**src/rtl/img_byte_loader_if.sv**
```systemverilog
// Byte-stream and image handshake bundle between host, img_byte_loader and the BNN classifier.
interface img_byte_loader_if #(
   parameter int unsigned IMG_PIXELS = 784
);
   logic [7:0]            in_data;
   logic                  in_valid;
   logic                  in_ready;
   logic [IMG_PIXELS-1:0] img_out;
   logic                  image_valid;
   logic                  img_ack;

   modport master (
      output in_data, in_valid, img_ack,
      input  in_ready, img_out, image_valid
   );

   modport slave (
      input  in_data, in_valid, img_ack,
      output in_ready, img_out, image_valid
   );
endinterface

```
**src/rtl/img_byte_loader.sv**
```systemverilog
// Unpacks a host byte stream into a held binary image for the BNN classifier.
// Optional trailing XOR check byte enabled by defining IMG_CHECKSUM_EN.
module img_byte_loader #(
   parameter  int unsigned IMG_PIXELS    = 784,
   localparam int unsigned BYTES_PER_IMG = IMG_PIXELS / 8,
   localparam int unsigned CNT_W         = 7
) (
   input  logic               clk,
   input  logic               rst_n,
   img_byte_loader_if.slave   bus,
   input  logic               clear,
   output logic [CNT_W-1:0]   byte_count,
   output logic               overrun,
   output logic               checksum_err
);

   localparam logic [CNT_W-1:0] LAST_BYTE = CNT_W'(BYTES_PER_IMG - 1);
   localparam int unsigned      IDX_W     = CNT_W + 3;

   typedef enum logic [1:0] {
      S_FILL  = 2'd0,
      S_FULL  = 2'd1
`ifdef IMG_CHECKSUM_EN
      ,S_CHECK = 2'd2
`endif
   } state_t;

   state_t                state_q, state_nxt;
   logic [CNT_W-1:0]      cnt_q, cnt_nxt;
   logic                  ready_q, ready_nxt;
   logic                  valid_q, valid_nxt;
   logic                  overrun_q, overrun_nxt;
   logic                  wr_en;
   logic                  accept;
   logic [IMG_PIXELS-1:0] img_q;
`ifdef IMG_CHECKSUM_EN
   logic [7:0]            xor_q, xor_nxt;
   logic                  err_q, err_nxt;
`endif

   // MSB of a byte lands on the lowest pixel index of its slot
   function automatic logic [7:0] bit_rev(input logic [7:0] b);
      logic [7:0] r;
      for (int i = 0; i < 8; i++) r[i] = b[7-i];
      return r;
   endfunction

   assign accept = bus.in_valid && ready_q;

   always_comb begin
      state_nxt   = state_q;
      cnt_nxt     = cnt_q;
      ready_nxt   = ready_q;
      valid_nxt   = valid_q;
      overrun_nxt = overrun_q;
      wr_en       = 1'b0;
`ifdef IMG_CHECKSUM_EN
      xor_nxt     = xor_q;
      err_nxt     = 1'b0;
`endif
      if (clear) begin
         state_nxt   = S_FILL;
         cnt_nxt     = '0;
         ready_nxt   = 1'b1;
         valid_nxt   = 1'b0;
         overrun_nxt = 1'b0;
`ifdef IMG_CHECKSUM_EN
         xor_nxt     = '0;
`endif
      end else begin
         if (bus.in_valid && !ready_q) overrun_nxt = 1'b1;
         case (state_q)
            S_FILL: begin
               if (accept) begin
                  wr_en = 1'b1;
`ifdef IMG_CHECKSUM_EN
                  xor_nxt = xor_q ^ bus.in_data;
`endif
                  if (cnt_q == LAST_BYTE) begin
                     cnt_nxt = '0;
`ifdef IMG_CHECKSUM_EN
                     state_nxt = S_CHECK;
`else
                     state_nxt = S_FULL;
                     ready_nxt = 1'b0;
                     valid_nxt = 1'b1;
`endif
                  end else begin
                     cnt_nxt = cnt_q + CNT_W'(1);
                  end
               end
            end
            S_FULL: begin
               if (bus.img_ack) begin
                  state_nxt = S_FILL;
                  ready_nxt = 1'b1;
                  valid_nxt = 1'b0;
               end
            end
`ifdef IMG_CHECKSUM_EN
            // Check byte: release the image on match, drop it on mismatch
            S_CHECK: begin
               if (accept) begin
                  xor_nxt = '0;
                  if (bus.in_data == xor_q) begin
                     state_nxt = S_FULL;
                     ready_nxt = 1'b0;
                     valid_nxt = 1'b1;
                  end else begin
                     state_nxt = S_FILL;
                     err_nxt   = 1'b1;
                  end
               end
            end
`endif
            default: begin
               state_nxt = S_FILL;
               cnt_nxt   = '0;
               ready_nxt = 1'b1;
               valid_nxt = 1'b0;
            end
         endcase
      end
   end

   always_ff @(posedge clk or negedge rst_n) begin
      if (!rst_n) begin
         state_q   <= S_FILL;
         cnt_q     <= '0;
         ready_q   <= 1'b1;
         valid_q   <= 1'b0;
         overrun_q <= 1'b0;
`ifdef IMG_CHECKSUM_EN
         xor_q     <= '0;
         err_q     <= 1'b0;
`endif
      end else begin
         state_q   <= state_nxt;
         cnt_q     <= cnt_nxt;
         ready_q   <= ready_nxt;
         valid_q   <= valid_nxt;
         overrun_q <= overrun_nxt;
`ifdef IMG_CHECKSUM_EN
         xor_q     <= xor_nxt;
         err_q     <= err_nxt;
`endif
      end
   end

   // Pixel store: only the slot addressed by the current byte count is written
   always_ff @(posedge clk or negedge rst_n) begin
      if (!rst_n) begin
         img_q <= '0;
      end else if (wr_en) begin
         img_q[IDX_W'({cnt_q, 3'b000}) +: 8] <= bit_rev(bus.in_data);
      end
   end

   assign bus.in_ready    = ready_q;
   assign bus.image_valid = valid_q;
   assign bus.img_out     = img_q;
   assign byte_count      = cnt_q;
   assign overrun         = overrun_q;
`ifdef IMG_CHECKSUM_EN
   assign checksum_err    = err_q;
`else
   assign checksum_err    = 1'b0;
`endif

endmodule

```
**src/flat_wrapper.sv**
```systemverilog
// flat-port wrapper written by rule: the top's interface ports become plain ports
module img_byte_loader_flat 
#(
   parameter  int unsigned IMG_PIXELS    = 784,
   localparam int unsigned BYTES_PER_IMG = IMG_PIXELS / 8,
   localparam int unsigned CNT_W         = 7
)
  (clk, rst_n, clear, byte_count, overrun, checksum_err, bus_in_data, bus_in_valid, bus_img_ack, bus_in_ready, bus_img_out, bus_image_valid);
  img_byte_loader_if #(.IMG_PIXELS(IMG_PIXELS)) bus_i ();
  input  logic clk;
  input  logic rst_n;
  input  logic clear;
  output logic [CNT_W-1:0] byte_count;
  output logic overrun;
  output logic checksum_err;
  input wire logic [$bits(bus_i.in_data)-1:0] bus_in_data;
  input wire logic [$bits(bus_i.in_valid)-1:0] bus_in_valid;
  input wire logic [$bits(bus_i.img_ack)-1:0] bus_img_ack;
  output wire logic [$bits(bus_i.in_ready)-1:0] bus_in_ready;
  output wire logic [$bits(bus_i.img_out)-1:0] bus_img_out;
  output wire logic [$bits(bus_i.image_valid)-1:0] bus_image_valid;
  assign bus_i.in_data = bus_in_data;
  assign bus_i.in_valid = bus_in_valid;
  assign bus_i.img_ack = bus_img_ack;
  assign bus_in_ready = bus_i.in_ready;
  assign bus_img_out = bus_i.img_out;
  assign bus_image_valid = bus_i.image_valid;
  img_byte_loader #(.IMG_PIXELS(IMG_PIXELS)) u_core (.clk(clk), .rst_n(rst_n), .bus(bus_i), .clear(clear), .byte_count(byte_count), .overrun(overrun), .checksum_err(checksum_err));
endmodule
```
**config.mk**
```make
export PLATFORM = asap7
export DESIGN_NAME = img_byte_loader_flat
export DESIGN_NICKNAME = d
export VERILOG_FILES = /design/src/rtl/img_byte_loader_if.sv /design/src/rtl/img_byte_loader.sv /design/src/flat_wrapper.sv
export SDC_FILE = /design/constraint.sdc
export NUM_CORES = 1
export LEC_CHECK = 0
export ABC_CLOCK_PERIOD_IN_PS = 510
export BUFFER_PORTS_ARGS = -buffer_cell BUFx4_ASAP7_75t_R
export CORE_ASPECT_RATIO = 0.8
export CORE_UTILIZATION = 48
export CORNER = BC
export DETAILED_ROUTE_END_ITERATION = 16
export PLACE_DENSITY = 0.73
export SYNTH_ARGS = -nofsm -noshare
export SYNTH_HDL_FRONTEND = slang
export SYNTH_SLANG_ARGS = --single-unit
```
**constraint.sdc**
```tcl
# times in ps, capacitances in fF
create_clock -name clk -period 510 [get_ports clk]
set_clock_uncertainty 5 [all_clocks]
set_input_delay 153 -clock clk [delete_from_list [all_inputs] [get_ports clk]]
set_output_delay 153 -clock clk [all_outputs]
set_load 0.5 [all_outputs]
```
==> run metrics, run 1 <==
number of CTS-inserted buffers 41; Area growth, synth to finish 22.3%; outcome finished clean; number of DRC markers in iteration 0 1443; Synth Area per Inst 0.141 µm²; Max Cap Viol 0; register area share after synthesis 54.9%; Die X 39.8 µm; Worst-Margin Slew ~260 ps; worst hold path class reg -> reg; number of inserted diodes 0; synthesized flop and latch total 794; CTS root buf BUFx8; Setup crit end kind output pin; final core utilization between 50 and 60%; Worst Path Required 352 ps; Port Buffers 806; setup TNS 0 ps; final cell count without fillers approximately 5600; CTS max path bufs 3; GR Util M3 approximately a third; total die area roughly 1300 µm²; number of distinct library cells after synthesis 36; postcts setup bufs 0; Ys Warns 1; unrepaired setup endpoints after global routing no; Rel. slew slack between 10% and 20%; router iterations before antenna repair 5; DR DRC count 0; GR peak layer M2; critical path peak fanout 19; CTS sink count 794; post-route ant nets 0; core area approximately 1100 µm²; Chip Height 32.2 µm; crit path time final between 400 and 500 ps; Final GP Congestion ~0.60; # fillers 5996; vias in the first global route 37000; GR Util M2 37.0%; row count 111; Setup CP Type reg -> out; Routed wire per std cell 3.26 µm; Final Cycle Share 88.1%; grt ovf 0; Initial Utilization 48.4%; PD cells between 6000 and 7000 nW/µm²; Final Hold Slack 33.4 ps; level count of the clock H-tree 2; share of cells above drive strength 1 25.7%; post-cts gate resize count 0; peak supply drop 0.00350 V; hpwl dp 13.1 mm; all-layer global routing usage 16.4%; routed vias ~44000; worst path cell trace INVx1, BUFx4; Final nets 5274; clock insertion delay at the later pin of the skew report between 70 and 80 ps; drt total wl ~18 mm; Syn Inst Count ~3900; Worst setup SP type flop; Crit path largest cell delay 97 ps; M4 GRT Util 6.97%; final-report hold violation count 0; synthesized area around 550 µm²; crit path DAT ~300 ps; Vias/cell 7.88; I/O Pins 808; CTS tree built; FF/Latch Area between 300 and 400 µm²; Slew Limit Fails 0; Slowest-stage cell, CP DFFASRHQNx1; # setup viols final 0; max frequency 2230 MHz; first-pass GRT wire length 25.2 mm; largest net degree at the start of global routing about 110; placed cells 5496; LEAKAGE 414 nW; Multi-input gate area between 150 and 200 µm²; hold_buf cts 0; clock slew at reported path FFs about 15 ps
[state kept, by name (all words and copies together), names as in the netlist]
name and cells:
u_core.overrun 1, u_core.bus.in_ready 1, u_core.bus.img_out 784, u_core.byte_count 7, u_core.bus.image_valid 1
[logic make-up (layout without fill, tap and decap cells)]
logic type | count (synthesis) | count (layout) | share of synthesized area, %
AO/OA/AOI/OAI | 901 | 901 | 15.8
other | 2 | 795 | 0.0160
XOR/XNOR | 7 | 7 | 0.205
flip-flops | 794 | 794 | 54.9
buffers and inverters | 1111 | 1732 | 11.0
AND/OR/NAND/NOR | 1064 | 1064 | 18.1
[cells in the final DEF (no fill, tap or decap), types with 3 or more instances in the layout]
cell type,Yosys,layout
BUFx4,0,805
INVx1,804,804
DFFASRHQNx1,794,794
TIEHIx1,1,794
AO21x1,498,498
OA21x2,310,310
NAND2x1,264,264
NOR2x1,226,226
AND3x1,163,163
AND4x1,118,118
AND2x2,79,79
OR3x1,73,73
OR4x1,60,60
OAI21x1,42,42
AND5x1,41,41
AOI21x1,38,38
BUFx16f,0,38
BUFx3,84,33
OR5x1,16,16
BUFx6f,11,13
BUFx12,0,10
OR2x2,8,8
OA211x2,8,8
INVx3,0,8
XNOR2x2,7,7
BUFx8,0,7
AND5x2,6,6
BUFx2,196,6
AO211x2,3,3
INVx4,0,3
[cell usage after synthesis, drive strengths merged]
library cell	count	area [µm²]
TIELO	1	0.0437
AO21	499	43.7
AO31	1	0.233
NOR2	227	19.9
AND3	164	14.5
XNOR2	7	1.12
AO211	3	0.700
AND2	79	6.91
AND4	119	12.2
OA211	8	0.933
TIEHI	1	0.0437
NAND2	266	23.4
NOR3	2	0.321
DFFASRHQN	794	301
BUF	306	25.0
NAND3	1	0.160
OR2	8	0.700
INV	805	35.2
OR3	73	6.39
AOI21	38	4.43
AND5	47	6.53
OA21	310	31.6
OR5	16	1.87
OR4	62	6.36
OAI21	42	4.90
[path summary, 6_finish.rpt]
| kind | startpoint | end | slack [ps] | cells past startpoint |
|---|---|---|---|---|
| hold reg to reg | u_core.bus.img_out[419]$_DFFE_PN0P_ | u_core.bus.img_out[419]$_DFFE_PN0P_ | 33 | 1 |
| hold / removal | u_core.bus.img_out[419]$_DFFE_PN0P_ | u_core.bus.img_out[419]$_DFFE_PN0P_ | 33 | 1 |
| setup / recovery | u_core.byte_count[3]$_DFFE_PN0P_ | byte_count[3] | 61 | 2 |
| min in group asynchronous | rst_n | u_core.bus.img_out[718]$_DFFE_PN0P_ | 72 | 1 |
| max in group asynchronous | rst_n | u_core.bus.img_out[240]$_DFFE_PN0P_ | 260 | 2 |
| setup reg to reg | u_core.byte_count[3]$_DFFE_PN0P_ | u_core.bus.img_out[109]$_DFFE_PN0P_ | 98 | 5 |
[stage by stage]
stage                     instance area (µm²)  total power [W]  worst slack (ps)
after global routing                      671          0.00431              59.1
after detailed placement                  653          0.00250              70.8
after CTS                                 671          0.00421              66.1
after global placement                    653          0.00250              72.0
final                                     671          0.00423              60.6
after floorplan                           583          0.00225               174
[cell type report]
cell class / count / area share, %
tie cells: 795 / 5.19
clock inverters: 15 / 0.230
repair buffers: 852 / 13.0
well taps: 278 / 1.21
clock buffers: 60 / 2.38
inverters: 805 / 5.25
multi-input cells: 1972 / 27.9
flip-flops and latches: 794 / 44.9
[report_power, final]
| part | switching, W | leakage, nW | internal, W | total [W] |
|---|---|---|---|---|
| clock | 0.000860 | 16.8 | 0.000898 | 0.00176 |
| sequential | 0.0000413 | 89.8 | 0.00172 | 0.00176 |
| combinational | 0.000466 | 307 | 0.000243 | 0.000709 |
[critical path: cells and delay by family, from the launching register on]
kind,cells,cell delay [ps]
buf+inv,2,113
flops,1,97
[per-layer routing]
metal	vias to the layer above	wire length (µm)
M3	4663	8620
M1	14200	-
M5	22	849
M4	771	3070
M2	24200	5580
M7	-	1
M6	4	21
Power figures use the tool's default switching activity.
==> inputs of run 2 (changes only) <==
--- a/config.mk
+++ b/config.mk
@@ -6,12 +6,12 @@
 export NUM_CORES = 1
 export LEC_CHECK = 0
 export ABC_CLOCK_PERIOD_IN_PS = 510
-export BUFFER_PORTS_ARGS = -buffer_cell BUFx4_ASAP7_75t_R
 export CORE_ASPECT_RATIO = 0.8
 export CORE_UTILIZATION = 48
 export CORNER = BC
 export DETAILED_ROUTE_END_ITERATION = 16
-export PLACE_DENSITY = 0.73
+export DONT_BUFFER_PORTS = 1
+export PLACE_DENSITY = 0.66
 export SYNTH_ARGS = -nofsm -noshare
 export SYNTH_HDL_FRONTEND = slang
 export SYNTH_SLANG_ARGS = --single-unit
==> run 2 against run 1 <==
  * The flow now finishes with violations (slew limit)
  * Sequential power barely moved
  * Count of clock-buffer cells in the layout did not move
  * Sequential share of layout area rose by 6.1 points
  * Maximum frequency fell by 7.0%
  * Non-clock buffer count fell by 812
  * First-iteration DRC count fell by 10%
  * Power fell by 2.8%
  * Cell area fell by 12%
  * Die area did not move
  * Combinational power fell by 18%
  * Via count fell by 9.6%
  * Largest cell class unchanged
==> run metrics, run 2 (synthesis gave the netlist of run 1 again) <==
outcome finished, violations left; failing checks slew limit; Rel. slew slack -40.7%; HP Start u_core.bus.img_out[487]$_DFFE_PN0P_; Worst-Margin Slew ~450 ps; final-report hold violation count 0; largest net degree at the start of global routing 214; Final nets between 4000 and 5000; router iterations before antenna repair 5; Setup CP Type in -> async; FF-to-FF End u_core.bus.img_out[42]$_DFFE_PN0P_; vias in the first global route 32500; number of DRC markers in iteration 0 1297; post-route ant nets 0; crit path DAT 582 ps; post-cts gate resize count 0; CTS max path bufs 3; Setup crit end kind asynchronous set/reset pin; hold_buf cts 0; commonest non-fill, non-tap cell in the layout INVx1; share of cells above drive strength 1 12.2%; max frequency 2070 MHz; clock slew at reported path FFs 21 ps; Reg2Reg Setup Slack 104 ps; postcts setup bufs 0; max reg flops 784; CTS tree built; level count of the clock H-tree 2; Port Buffers 0; Initial Utilization 48.4%; Routed wire per std cell 3.68 µm; first-pass GRT wire length 23.9 mm; all-layer global routing usage 15.8%; LEAKAGE 302 nW; core area 1130 µm²; unrepaired setup endpoints after global routing no; Final Hold Slack 33.1 ps; Area growth, synth to finish 7.68%; number of inserted diodes 0; hpwl dp 12.5 mm; PD cells 6970 nW/µm²; I/O Pins 808; critical path peak fanout 159; Max Cap Viol 0; Slew Limit Fails 158; peak supply drop between 0.003 and 0.004 V; drt total wl 17.5 mm; worst hold path class reg -> reg; Worst setup SP type input port; r2r worst-path depth 6; Final GP Congestion 0.608; CTS sink count 794; routed vias just under 40000; commonest non-fill, non-tap cells in the layout INVx1 (804), DFFASRHQNx1 (794), TIEHIx1 (794), AO21x1 (498), OA21x2 (310); # fillers 5921; Vias/cell 8.35; # setup viols final 0; R2R Path Start u_core.byte_count[6]$_DFFE_PN0P_; total die area 1280 µm²; setup TNS 0 ps; Chip Height between 30 and 40 µm; clock insertion delay at the later pin of the skew report a little under 80 ps; CTS root buf BUFx8; Hold EP u_core.bus.img_out[487]$_DFFE_PN0P_; Worst Path Required approximately 610 ps; Hold Path Depth 1; DR DRC count 0; grt ovf 0; Die X around 40 µm; Final Cycle Share 94.8%; number of CTS-inserted buffers 41; row count 111; crit path time final 483 ps
## run 2: critical path: stages
cell and delay [ps]:
BUFx24 27, BUFx24 51, BUFx24 50
## run 2: area by class of cell
class | instances | area [µm²] | area share, %
clock inverter | 15 | 2.08 | 0.353
sequential | 794 | 301 | 51.0
timing repair buffer | 40 | 6.12 | 1.04
multi-input combinational | 1972 | 187 | 31.6
tap | 278 | 8.11 | 1.37
clock buffer | 60 | 16.1 | 2.72
inverter | 805 | 35.2 | 5.97
tie | 795 | 34.8 | 5.89
## run 2: power by group
part / internal, W / switching [W] / total (W)
Clock: 0.000906 / 0.000861 / 0.00177
Sequential: 0.00173 / 0.0000438 / 0.00177
Combinational: 0.000148 / 0.000429 / 0.000578
Total: 0.00278 / 0.00133 / 0.00411
## run 2: per-stage QoR
stage	total power (W)	setup slack (ps)	cell area (µm²)	cells	utilization (%)
after floorplan	0.00225	174	583	4672	-
final	0.00411	26.6	590	4759	52.2
after global placement	0.00237	121	571	4680	50.4
after CTS	0.00410	102	589	4755	52.0
after global routing	0.00419	90.5	590	4759	52.2
after detailed placement	0.00238	120	571	4680	50.4
## run 2: metal layers
| layer | vias to the layer above | routed length (µm) | global-route usage, % |
|---|---|---|---|
| M1 | 12600 | - | - |
| M2 | 22400 | 5590 | 35.0 |
| M3 | 3976 | 8150 | 31.0 |
| M4 | 740 | 2890 | 8.01 |
| M5 | 20 | 851 | 3.92 |
| M6 | 4 | 26 | 0 |
| M7 | - | 13 | 0.0823 |
## run 2: worst max-delay path by stage
stage / end / from
floorplan: u_core.bus.img_out[542]$_DFFE_PN0P_ / bus_in_valid
global placement: u_core.bus.img_out[728]$_DFFE_PN0P_ / bus_in_valid
detailed placement: u_core.bus.img_out[730]$_DFFE_PN0P_ / bus_in_valid
CTS: byte_count[3] / u_core.byte_count[3]$_DFFE_PN0P_
global route: byte_count[3] / u_core.byte_count[3]$_DFFE_PN0P_
finish: u_core.bus.img_out[337]$_DFFE_PN0P_ / rst_n
==> inputs of run 3 (changes only) <==
--- a/config.mk
+++ b/config.mk
@@ -11,7 +11,8 @@
 export CORNER = BC
 export DETAILED_ROUTE_END_ITERATION = 16
 export DONT_BUFFER_PORTS = 1
-export PLACE_DENSITY = 0.66
+export PLACE_DENSITY = 0.65
 export SYNTH_ARGS = -nofsm -noshare
 export SYNTH_HDL_FRONTEND = slang
 export SYNTH_SLANG_ARGS = --single-unit
+export TNS_END_PERCENT = 10
==> run 3 against run 2 <==
  * The run still ends with slew limit unresolved
  * Critical path depth is 3 higher
  * Non-clock buffer count shrank 4
  * Largest cell class unchanged
  * Via count up 1.1%
  * Largest power group unchanged
  * Die area stayed put
==> run metrics, run 3 (synthesis gave the netlist of run 1 again) <==
outcome finished, violations left; failing checks slew limit; DR DRC count 0; I/O Pins 808; Worst setup SP type flop; largest net degree at the start of global routing 197; router iterations before antenna repair 6; WL M3 8.25 mm; hpwl dp about 13 mm; CTS sink count ~790; Place WS 82.5 ps; crit path DAT 511 ps; unrepaired setup endpoints after global routing no; Final GP Congestion 0.595; post-cts gate resize count 0; crit path time final 456 ps; Final nets 4458; Port Buffers 0; first-pass GRT wire length 24.2 mm; setup slack after layout about 54 ps; number of inserted diodes 0; drt total wl 17.8 mm; CTS tree built; clock slew at reported path FFs 16 ps; hold_buf cts 0; Setup crit end kind flop; routed vias 40200; all-layer global routing usage between 15 and 20%; placed cells between 4000 and 5000; commonest non-fill, non-tap cells in the layout INVx1 (804), DFFASRHQNx1 (794), TIEHIx1 (794), AO21x1 (498), OA21x2 (310); Routed wire per std cell about 3.7 µm; CTS root buf BUFx8; final core utilization 52.0%; Final Hold Slack 33.3 ps; setup TNS 0 ps; share of cells above drive strength 1 approximately an eighth; Die X 39.8 µm; LEAKAGE around 300 nW; vias in the first global route 32500; post-route ant nets 0; DRT M2 WL 5.75 mm; Vias/cell 8.46; Setup CP Type reg -> reg; Top Metal Used M6; CTS max path bufs 3; max frequency 2190 MHz; postcts setup bufs 0; max reg flops 784; final-report hold violation count 0; grt ovf 0; clock insertion delay at the later pin of the skew report 79 ps; number of DRC markers in iteration 0 1263; core area about 1100 µm²; Final Cycle Share 89.4%; final cell count without fillers 4751; Area growth, synth to finish 7.38%; number of CTS-inserted buffers 41; commonest non-fill, non-tap cell in the layout INVx1; # setup viols final 0; Initial Utilization 48.4%; row count 111; PD cells approximately 7000 nW/µm²; Chip Height 32.2 µm; worst hold path class reg -> reg; Worst Path Required 565 ps; peak supply drop 0.00396 V; critical path peak fanout 63; total die area about 1300 µm²; M4 routed WL 2.89 mm; Slew Limit Fails 91; # fillers 5962; Worst-Margin Slew 527 ps; level count of the clock H-tree 2; Rel. slew slack -64.6%; Max Cap Viol 0
==> run 3: cell types whose count changed in the layout (fill, tap and decap cells not counted), sizes merged <==
cell	change
BUF	-2
CKINVDC	-1
INV	-5
==> run 3: power by group <==
part	leakage [nW]	switching, W	internal, W
registers	89.8	0.0000427	0.00172
clock network	16.7	0.000849	0.000905
logic	194	0.000432	0.000146
==> run 3: through the flow <==
step | area [µm²] | total power [W]
final | 589 | 0.00410
after global routing | 589 | 0.00418
after CTS | 588 | 0.00408
after detailed placement | 571 | 0.00238
after global placement | 571 | 0.00237
after floorplan | 583 | 0.00225
==> run 3: worst paths after layout <==
path,startpoint,endpoint,slack (ps),cells after the start
min in group asynchronous,rst_n,u_core.bus.img_out[344]$_DFFE_PN0P_,48,0
max in group asynchronous,rst_n,u_core.bus.img_out[627]$_DFFE_PN0P_,84,2
setup reg to reg,u_core.byte_count[6]$_DFFE_PN0P_,u_core.bus.img_out[240]$_DFFE_PN0P_,54,6
hold reg to reg,u_core.bus.img_out[487]$_DFFE_PN0P_,u_core.bus.img_out[487]$_DFFE_PN0P_,33,1
hold / removal,u_core.bus.img_out[487]$_DFFE_PN0P_,u_core.bus.img_out[487]$_DFFE_PN0P_,33,1
setup / recovery,u_core.byte_count[6]$_DFFE_PN0P_,u_core.bus.img_out[240]$_DFFE_PN0P_,54,6
==> run 3: layout make-up <==
class / count / area, µm² / area share [%]
Multi-Input combinational cell: 1972 / 187 / 31.7
Clock inverter: 9 / 1.27 / 0.216
Clock buffer: 62 / 16.3 / 2.76
Tie cell: 795 / 34.8 / 5.91
Inverter: 805 / 35.2 / 5.99
Timing Repair Buffer: 36 / 5.13 / 0.872
Sequential cell: 794 / 301 / 51.1
Tap cell: 278 / 8.11 / 1.38
==> run 3: critical path, stage by stage (launching register included) <==
cell and delay, ps:
DFFASRHQNx1 86, INVx1 77, AOI21x1 47, OA21x2 46
BUFx6f 28, NAND2x1 63, AO21x1 22
==> run 3: routing by layer <==
layer | GRT usage, % | vias to the layer above
M1 | - | 12600
M2 | 35.9 | 22800
M3 | 31.1 | 4045
M4 | 7.95 | 707
M5 | 3.98 | 18
M6 | 0.136 | 0
M7 | 0 | -
